`config.mk`:
```
export PLATFORM = asap7
export DESIGN_NAME = acounter_updown_param
export DESIGN_NICKNAME = d
export VERILOG_FILES = /design/src/rtl/acounter_updown_param.sv
export SDC_FILE = /design/constraint.sdc
export NUM_CORES = 1
export LEC_CHECK = 0
export BUFFER_PORTS_ARGS = -buffer_cell BUFx2_ASAP7_75t_R
export CORE_AREA = 1 1 5.1 5.3
export CORNER = TC
export CTS_CLUSTER_DIAMETER = 30
export DETAILED_ROUTE_END_ITERATION = 8
export DIE_AREA = 0 0 6.1 6.3
export PLACE_DENSITY = 0.61
export REMOVE_ABC_BUFFERS = 1
export SLEW_MARGIN = 5
export SYNTH_ARGS = -nofsm -noshare
export SYNTH_HDL_FRONTEND = slang
export SYNTH_SLANG_ARGS = --single-unit
```
`constraint.sdc`:
```
# times in ps, capacitances in fF
create_clock -name clk -period 600 [get_ports clk]
set_input_delay 30 -clock clk [delete_from_list [all_inputs] [get_ports clk]]
set_output_delay 30 -clock clk [all_outputs]
set_load 2 [all_outputs]
```
`src/rtl/acounter_updown_param.sv`:
```
// Parametrised up/down modulo counter with prescaler, clamped load, wrap/saturate
// boundary handling, registered terminal-count pulse and sticky overflow flag.
module acounter_updown_param #(
    parameter int WIDTH    = 4,
    parameter int MODULUS  = 16,
    parameter int SATURATE = 0,
    parameter int PRESCALE = 1
) (
    input  logic             clk,
    input  logic             reset,
    input  logic             en,
    input  logic             dir,
    input  logic             load,
    input  logic [WIDTH-1:0] ld_val,
    input  logic             clr_ovf,
    output logic [WIDTH-1:0] cq,
    output logic             tc,
    output logic             ovf,
    output logic             tick
);

    localparam int PW = (PRESCALE > 1) ? $clog2(PRESCALE) : 1;
    localparam logic [WIDTH-1:0] CMAX = WIDTH'(MODULUS - 1);
    localparam logic [PW-1:0]    PMAX = PW'(PRESCALE - 1);
    localparam logic [WIDTH:0]   MODW = (WIDTH+1)'(MODULUS);

    generate
        if ((MODULUS < 2) || (MODULUS > (2 ** WIDTH))) begin : g_bad_modulus
            $error("acounter_updown_param: MODULUS must lie in 2..2**WIDTH");
        end
        if (PRESCALE < 1) begin : g_bad_prescale
            $error("acounter_updown_param: PRESCALE must be at least 1");
        end
    endgenerate

    logic [PW-1:0]    pcnt;
    logic             at_bound;
    logic             bnd;
    logic [WIDTH-1:0] ld_clamped;
    logic [WIDTH-1:0] cq_step;

    assign tick       = en & ~load & (pcnt == PMAX);
    assign at_bound   = dir ? (cq == CMAX) : (cq == '0);
    assign bnd        = tick & at_bound;
    assign ld_clamped = ({1'b0, ld_val} < MODW) ? ld_val : CMAX;

    // Boundary value depends on mode; stepping never leaves 0..MODULUS-1.
    always_comb begin
        cq_step = cq;
        if (at_bound) begin
            if (SATURATE != 0) cq_step = cq;
            else               cq_step = dir ? '0 : CMAX;
        end else begin
            cq_step = dir ? (cq + WIDTH'(1)) : (cq - WIDTH'(1));
        end
    end

    always_ff @(posedge clk or negedge reset) begin
        if (!reset) begin
            cq   <= '0;
            tc   <= 1'b0;
            ovf  <= 1'b0;
            pcnt <= '0;
        end else begin
            ovf <= (ovf & ~clr_ovf) | bnd;
            if (load) begin
                cq   <= ld_clamped;
                pcnt <= '0;
                tc   <= 1'b0;
            end else begin
                tc <= bnd;
                if (en) begin
                    pcnt <= (pcnt == PMAX) ? '0 : (pcnt + PW'(1));
                end
                if (tick) begin
                    cq <= cq_step;
                end
            end
        end
    end

endmodule

```
==> impl_metrics.json, run 1 <==
{
  "reg2reg_to": "cq[2]",
  "power_switching_w": 0.0000119,
  "multi_input_comb_area_um2": 2.78,
  "routabilityCongestion": 0.464,
  "drc_errors": 0,
  "path_max_fanout": 4,
  "synthesis.area_um2": 5.67,
  "p_seq_frac": 0.357,
  "fin_util": 0.497,
  "max-slew-margin-rel": 0.798,
  "cts.sinks": 6,
  "wl_m3_um": 48,
  "grt_pass1_wl_um": 175,
  "reg2reg_depth": 6,
  "maxCapViolations": 0,
  "syn-mean-instance-area_um2": 0.135,
  "seq_area_um2": 2.27,
  "initial_utilization": 0.346,
  "synth_compound_area_frac": 0.144,
  "netSwitchingFraction": 0.347,
  "root_buffer": "BUFx2",
  "cts_setup_buffers": 0,
  "period_needed_ps": 236,
  "finalClockSkew_ps": 1.64,
  "routedWlPerCell_um": 1.11,
  "power_density_mw_per_mm2": 4200,
  "num_vias": 450,
  "max-clock-path-buffers": 2,
  "drt_iter0_drc": 1,
  "path_cells": "INVx2 -> FAx1 -> XOR2x1 -> AND2x2 -> XNOR2x1 -> AO21x1",
  "fp-row-count": 15,
  "htreeDepth": 1,
  "antennaDiodeCount": 0,
  "clk_latency_ps": 36,
  "wl_m2_um": 33,
  "crit_family": "flip-flops",
  "viasPerCell": 4.69,
  "drv_slew": 0,
  "ys_types": 23,
  "critPathBufInv": 1,
  "status": "completed",
  "num-fill-cells": 118,
  "dp_hpwl_um": 90.7,
  "routed-wl-m4_um": 13,
  "grt_max_degree": 9,
  "synth-async-reset-ratio": 1.00,
  "nNetsFinal": 79,
  "ios": 17,
  "grt_remaining_overflow": 0,
  "p_clk_frac": 0.267,
  "tns_ps": 0,
  "cts_buffers": 3,
  "required_ps": 618,
  "internal_power_w": 0.0000223,
  "start_kind": "register",
  "hp-class": "input port to asynchronous set/reset pin",
  "finalHoldViolCount": 0,
  "end_kind": "register",
  "layout-drive-gt1-share": 0.561,
  "firstDrtPassIters": 2,
  "netlist_instances": 42,
  "seq_area_frac_synth": 0.401,
  "rr_startpoint": "cq[0]",
  "yosys_most_used_dff": "DFFASRHQNx1",
  "fp.dieH_um": 6.30,
  "ys_ff_latch": 6,
  "p_leak_nw": 5.28,
  "synthXorXnorAreaFrac": 0.0900,
  "die-area_um2": 38.4,
  "rrSetupSlack_ps": 364,
  "io_buffer_count": 16,
  "core_area_um2": 16.4,
  "finalWirelength_um": 107,
  "syn_to_final_growth_pct": 43.7,
  "rsz0062_at_grt": "no",
  "cts_tree": "done",
  "crit_type": "register to register",
  "peakVddDrop_uv": 785,
  "synth_comb_area_leader": "simple AND/OR/NAND/NOR gates",
  "grtUsageTotal": 0.0399,
  "synth-adder-area-share": 0.0360,
  "yosysWarningCount": 1,
  "finalCritPeriodShare": 0.393,
  "hold_ws_ps": 3.28,
  "max_stage_delay_ps": 72,
  "arrival_ps": 254,
  "pwr-share-comb": 0.376,
  "cts.clk_slew.worst_paths_ps": 12,
  "synth-simple-area-share": 0.221,
  "antenna_left": 0,
  "power_w": 0.0000342,
  "grt_pass1_vias": 464,
  "finalSetupViolations": 0,
  "crit_path_top_delay_cell": "DFFASRHQNx1",
  "tightest_slew_ps": 64.6,
  "fmax_ghz": 4.24,
  "die_w_um": 6.10
}
-- cell usage in the layout, fill, tap and decap left out, types with 2 or more instances in the layout --
cell type | netlist | routed
AND4x2 | 2 | 2
AO21x1 | 4 | 4
INVx2 | 4 | 4
BUFx2 | 1 | 20
TIEHIx1 | 1 | 6
AND2x2 | 5 | 5
DFFASRHQNx1 | 6 | 6
INVx1 | 4 | 4
-- cell usage after synthesis (2+ instances only) --
cell	n	area, um2
DFFASRHQNx1	6	2.27
AND2x2	5	0.437
AO21x1	4	0.350
INVx1	4	0.175
INVx2	4	0.233
AND4x2	2	0.233
-- flip-flops by register name, indices dropped and copies added (netlist names) --
| name | count |
|---|---|
| cq | 4 |
| ovf | 1 |
| tc | 1 |
-- layout make-up --
class                           instances  area share
Clock buffer                            3      0.0268
Inverter                                9      0.0608
Multi-Input combinational cell         25       0.342
Sequential cell                         6       0.279
Tap cell                               30       0.107
Tie cell                                6      0.0322
Timing Repair Buffer                   17       0.152
-- how the worst max path moves through the flow --
stage                     start  endpoint  cells past startpoint
after floorplan           cq[0]     cq[2]                      6
after global placement    cq[0]     cq[2]                      6
after detailed placement  cq[0]     cq[2]                      6
after CTS                 cq[0]     cq[2]                      6
after global routing      cq[0]     cq[2]                      6
final                     cq[0]     cq[2]                      6
-- through the flow --
step                cells  setup slack [ps]  area (um2)
floorplan              46               369        5.82
global placement       92               368        7.86
global route           96               357        8.15
CTS                    96               365        8.15
detailed placement     92               367        7.86
finish                 96               364        8.15
-- per-layer routing --
metal  vias to the layer above  share of wire  track usage
M1                         176              -            -
M7                           -              0            0
M2                         235           0.31       0.0631
M3                          26           0.45       0.0692
M6                           0              0            0
M5                           0           0.10       0.0381
M4                          13           0.12       0.0298
-- logic make-up after synthesis --
kind of cell	count (synthesis)
buf+inv	10
other cells	1
fa+ha+maj	1
xor+xnor	3
simple gates	13
compound gates	8
flops	6
-- power by group through the flow --
stage | combinational (W) | clock, W | sequential [W]
final | 0.0000129 | 0.00000912 | 0.0000122
after global routing | 0.0000135 | 0.0000100 | 0.0000123
after CTS | 0.0000130 | 0.00000930 | 0.0000122
after detailed placement | 0.0000128 | 0 | 0.0000124
after global placement | 0.0000128 | 0 | 0.0000124
after floorplan | 0.00000914 | 0 | 0.0000121
-- what timing repair did --
item / 4_1_cts / 5_1_grt
hold endpoints to repair: 6 / 0
hold buffers: 1 / 0
endpoints found under the setup margin: 0 / 0
resized for setup: 0 / 0
Note: power is estimated with default switching activity, not from simulation.
==> run 2, diff against run 1 <==
--- a/config.mk
+++ b/config.mk
@@ -11,7 +11,7 @@
 export CTS_CLUSTER_DIAMETER = 30
 export DETAILED_ROUTE_END_ITERATION = 8
 export DIE_AREA = 0 0 6.1 6.3
-export PLACE_DENSITY = 0.61
+export PLACE_DENSITY = 0.64
 export REMOVE_ABC_BUFFERS = 1
 export SLEW_MARGIN = 5
 export SYNTH_ARGS = -nofsm -noshare
==> constraint.sdc (replaced) <==
# times in ps, capacitances in fF
create_clock -name clk -period 200 [get_ports clk]
set_input_delay 10 -clock clk [delete_from_list [all_inputs] [get_ports clk]]
set_output_delay 10 -clock clk [all_outputs]
set_load 2 [all_outputs]
==> impl_metrics.json, run 2 (same netlist as run 1, synthesis figures left out) <==
{
  "finalCritPeriodShare": 1.09,
  "final_cell_mix": "BUFx2 (24), DFFASRHQNx1 (6), TIEHIx1 (6), AND2x2 (5), BUFx3 (5)",
  "violations": "negative setup slack",
  "num-fill-cells": 102,
  "syn_to_final_growth_pct": 56.5,
  "max-slew-margin-rel": 0.820,
  "num_vias": 491,
  "power_w": 0.000110,
  "crit_type": "register to register",
  "layout.cells.most_common": "BUFx2",
  "routedWlPerCell_um": 1.16,
  "viasPerCell": 4.68,
  "placed_area_um2": 8.30,
  "die-area_um2": 38.4,
  "arrival_ps": 237,
  "path_cells": "INVx2 -> FAx1 -> XOR2x1 -> AND2x2 -> XNOR2x1 -> AO21x1",
  "drc_errors": 0,
  "multi_input_comb_area_um2": 2.78,
  "largest_reg_flops": 4,
  "grt_max_degree": 9,
  "nNetsFinal": 88,
  "rsz0062_at_grt": "yes",
  "hold_ws_ps": 4.99,
  "drv_slew": 0,
  "cts_setup_buffers": 0,
  "io_buffer_count": 16,
  "grt_pass1_wl_um": 202,
  "largest-register": "cq",
  "maxCapViolations": 0,
  "wl_m2_um": 38,
  "max-clock-path-buffers": 2,
  "tns_ps": -44.2,
  "core_area_um2": 16.4,
  "dp_hpwl_um": 99.8,
  "die_w_um": 6.10,
  "timing.final.ws_setup_ps": -17.1,
  "fp-row-count": 15,
  "antenna_left": 0,
  "fmax_ghz": 4.61,
  "peakVddDrop_uv": 2280,
  "initial_utilization": 0.346,
  "finalHoldViolCount": 0,
  "cts.clk_slew.worst_paths_ps": 13,
  "final_area_um2": 8.88,
  "cts_buffers": 3,
  "crit_family": "flip-flops",
  "routed-wl-m4_um": 13,
  "start_kind": "register",
  "finalClockSkew_ps": 1.78,
  "required_ps": 220,
  "firstDrtPassIters": 2,
  "antennaDiodeCount": 0,
  "cts.sinks": 6,
  "cts_resized": 0,
  "cts_tree": "done",
  "top_regs": "cq: 4 flops, ovf: 1 flops, tc: 1 flops",
  "period_needed_ps": 217,
  "dp.cells": 97,
  "grt_pass1_vias": 502,
  "layout-drive-gt1-share": 0.613,
  "finalSetupViolations": 5,
  "final_cell_count_no_fill": 105,
  "power_density_mw_per_mm2": 12400,
  "max_stage_delay_ps": 65,
  "root_buffer": "BUFx2",
  "finalWirelength_um": 122,
  "seq_area_um2": 2.27,
  "path_max_fanout": 3,
  "ios": 17,
  "clk_latency_ps": 36,
  "p_leak_nw": 6.15,
  "fp.dieH_um": 6.30,
  "hp-class": "input port to register",
  "htreeDepth": 1,
  "routabilityCongestion": 0.464,
  "grt_remaining_overflow": 0,
  "critPathBufInv": 1,
  "end_kind": "register",
  "wl_m3_um": 55,
  "grtUsageTotal": 0.0449,
  "tightest_slew_ps": 57.5,
  "status": "finished, violations left",
  "crit_path_top_delay_cell": "DFFASRHQNx1",
  "drt_iter0_drc": 2
}
run 2: cell types whose count changed in the layout (fill, tap and decap cells not counted):
cell   delta
BUFx2     +4
BUFx3     +5
run 2: worst paths after layout:
| path | startpoint | endpoint | slack, ps | depth (start not counted) |
|---|---|---|---|---|
| max | cq[1] | cq[2] | -17 | 6 |
| min | load | cq[1] | 5 | 2 |
| max reg2reg | cq[1] | cq[2] | -17 | 6 |
| min reg2reg | ovf | ovf | 71 | 2 |
| max in group asynchronous | reset | cq[3] | 170 | 4 |
| min in group asynchronous | reset | cq[2] | 15 | 4 |
run 2: metrics by stage:
| step | setup WS (ps) | util |
|---|---|---|
| final | -17.1 | 0.541 |
| after global placement | -12.3 | 0.506 |
| after global routing | -25.3 | 0.541 |
| after floorplan | -30.9 | - |
| after CTS | -16.9 | 0.537 |
| after detailed placement | -17.9 | 0.506 |
run 2: per-layer routing:
metal  global-route usage  up-vias  share of wire
M1                      -      194              -
M2                 0.0870      246           0.31
M3                 0.0724       36           0.45
M4                 0.0252       15           0.11
M5                 0.0413        0           0.11
M6                      0        0              0
M7                      0        -              0
run 2: cell type report:
class / instances / share of cell area
Multi-Input combinational cell: 25 / 0.314
Sequential cell: 6 / 0.256
Timing Repair Buffer: 26 / 0.222
Tap cell: 30 / 0.0985
Inverter: 9 / 0.0558
Tie cell: 6 / 0.0296
Clock buffer: 3 / 0.0246
run 2: worst reg2reg max path, stage by stage, from the launching register on:
cell and delay [ps]:
DFFASRHQNx1 65, INVx2 15, FAx1 30, XOR2x1 27, AND2x2 23, XNOR2x1 21, AO21x1 19
run 2: repair_timing:
| item | in CTS | in global routing |
|---|---|---|
| pin swaps | 7 | 2 |
| endpoints found under the hold margin | 7 | 1 |
| hold buffers | 4 | 1 |
| cloned | 0 | 0 |
| setup endpoints to repair | 5 | 5 |
run 2: where the power goes:
group          switching, W  leakage [nW]  internal (W)   total, W
Combinational     0.0000210          4.95     0.0000254  0.0000464
Sequential       0.00000408         0.993     0.0000315  0.0000356
Clock             0.0000130         0.205     0.0000152  0.0000282
Total             0.0000380          6.15     0.0000721   0.000110
==> run 3, diff against run 2 <==
--- a/config.mk
+++ b/config.mk
@@ -5,13 +5,13 @@
 export SDC_FILE = /design/constraint.sdc
 export NUM_CORES = 1
 export LEC_CHECK = 0
-export BUFFER_PORTS_ARGS = -buffer_cell BUFx2_ASAP7_75t_R
 export CORE_AREA = 1 1 5.1 5.3
 export CORNER = TC
 export CTS_CLUSTER_DIAMETER = 30
 export DETAILED_ROUTE_END_ITERATION = 8
 export DIE_AREA = 0 0 6.1 6.3
-export PLACE_DENSITY = 0.64
+export DONT_BUFFER_PORTS = 1
+export PLACE_DENSITY = 0.54
 export REMOVE_ABC_BUFFERS = 1
 export SLEW_MARGIN = 5
 export SYNTH_ARGS = -nofsm -noshare
==> impl_metrics.json, run 3 (same netlist as run 1, synthesis figures left out) <==
{
  "cts_buffers": 3,
  "initial_utilization": 0.346,
  "largest_reg_flops": 4,
  "core_area_um2": 16.4,
  "grt_remaining_overflow": 0,
  "tightest_slew_ps": 59.0,
  "finalWirelength_um": 127,
  "hold_ws_ps": 2.49,
  "grt_pass1_wl_um": 205,
  "finalCritPeriodShare": 1.10,
  "multi_input_comb_area_um2": 2.78,
  "cts_tree": "done",
  "rsz0062_at_grt": "yes",
  "dp_hpwl_um": 94.5,
  "finalHoldViolCount": 0,
  "hold_end": "cq[0]",
  "reg2reg_to": "cq[2]",
  "placed_area_um2": 7.22,
  "clk_latency_ps": 36,
  "final_cell_count_no_fill": 99,
  "max_stage_delay_ps": 67,
  "power_density_mw_per_mm2": 12500,
  "p_leak_nw": 5.66,
  "cts.clk_slew.worst_paths_ps": 13,
  "finalSetupViolations": 5,
  "io_buffer_count": 0,
  "drv_slew": 0,
  "timing.final.ws_setup_ps": -20.8,
  "hold_depth": 2,
  "worstHoldStart": "load",
  "seq_area_um2": 2.27,
  "largest-register": "cq",
  "fp.dieH_um": 6.30,
  "critPathBufInv": 1,
  "grtUsageTotal": 0.0442,
  "status": "finished, violations left",
  "die_w_um": 6.10,
  "max-clock-path-buffers": 2,
  "required_ps": 219,
  "final_cell_mix": "BUFx2 (17), DFFASRHQNx1 (6), TIEHIx1 (6), BUFx3 (6), AND2x2 (5)",
  "path_max_fanout": 3,
  "fmax_ghz": 4.53,
  "ios": 17,
  "top_regs": "cq: 4 flops, ovf: 1 flops, tc: 1 flops",
  "viasPerCell": 4.96,
  "grt_pass1_vias": 530,
  "period_needed_ps": 221,
  "antennaDiodeCount": 0,
  "cts_resized": 0,
  "routedWlPerCell_um": 1.28,
  "drt_iter0_drc": 0,
  "peakVddDrop_uv": 2890,
  "crit_family": "flip-flops",
  "die-area_um2": 38.4,
  "layout-drive-gt1-share": 0.580,
  "end_kind": "register",
  "violations": "negative setup slack",
  "num-fill-cells": 108,
  "layout.cells.most_common": "BUFx2",
  "max-slew-margin-rel": 0.816,
  "htreeDepth": 1,
  "reg2reg_depth": 6,
  "antenna_left": 0,
  "grt_max_degree": 9,
  "arrival_ps": 240,
  "tns_ps": -80.3,
  "rr_startpoint": "cq[1]",
  "firstDrtPassIters": 1,
  "num_vias": 491,
  "root_buffer": "BUFx2",
  "start_kind": "register",
  "finalClockSkew_ps": 1.38,
  "cts.sinks": 6,
  "routabilityCongestion": 0.475,
  "syn_to_final_growth_pct": 49.1,
  "fp-row-count": 15,
  "crit_type": "register to register",
  "post-place-ws_ps": -20.7,
  "drc_errors": 0,
  "dp.cells": 82,
  "maxCapViolations": 0,
  "nNetsFinal": 82,
  "path_cells": "INVx2 -> FAx1 -> XOR2x1 -> AND2x2 -> XNOR2x1 -> AO21x1",
  "hp-class": "input port to register",
  "crit_path_top_delay_cell": "DFFASRHQNx1",
  "final_area_um2": 8.46,
  "rrSetupSlack_ps": -21
}
-- run 3: worst max path at each step --
stage,from,endpoint,slack (ps),cells past startpoint
2_1_floorplan,cq[0],cq[2],-31,6
3_3_place_gp,cq[1],cq[2],-18,6
3_5_place_dp,cq[1],cq[2],-21,6
4_1_cts,cq[1],cq[2],-21,6
5_1_grt,cq[1],cq[2],-24,6
6_report,cq[1],cq[2],-21,6
-- run 3: area by class of cell --
class | count | share of cell area
repair buffers | 20 | 0.183
flip-flops and latches | 6 | 0.269
well taps | 30 | 0.103
clock buffers | 3 | 0.0259
inverters | 9 | 0.0586
tie cells | 6 | 0.0310
multi-input cells | 25 | 0.329
-- run 3: per-stage QoR --
stage	power, W	utilization
6_report	0.000106	0.516
5_1_grt	0.000110	0.516
4_1_cts	0.000106	0.511
3_5_place_dp	0.0000733	0.440
3_3_place_gp	0.0000729	0.440
2_1_floorplan	0.0000638	-
-- run 3: routing by layer --
| layer | up-vias | wire length, um | GRT usage |
|---|---|---|---|
| M1 | 182 | - | - |
| M2 | 255 | 38 | 0.0665 |
| M3 | 36 | 64 | 0.0944 |
| M4 | 18 | 11 | 0.0206 |
| M5 | 0 | 13 | 0.0337 |
| M6 | 0 | 0 | 0 |
| M7 | - | 0 | 0 |
-- run 3: repair_timing --
item                                    4_1_cts  5_1_grt
hold buffers                                 13        1
setup buffers                                 0        0
endpoints found under the hold margin        11        1
endpoints found under the setup margin        5        5
pin swaps                                     2        1
gates cloned                                  0        0
-- run 3: power by group --
| group | leakage (nW) | switching (W) | internal (W) |
|---|---|---|---|
| clock network | 0.205 | 0.0000127 | 0.0000152 |
| registers | 0.993 | 0.00000421 | 0.0000315 |
| logic | 4.46 | 0.0000192 | 0.0000231 |
-- run 3: worst reg2reg max path, stage by stage, from the launching register on --
cell and delay, ps:
DFFASRHQNx1 67, INVx2 16, FAx1 31, XOR2x1 28
AND2x2 23, XNOR2x1 21, AO21x1 19
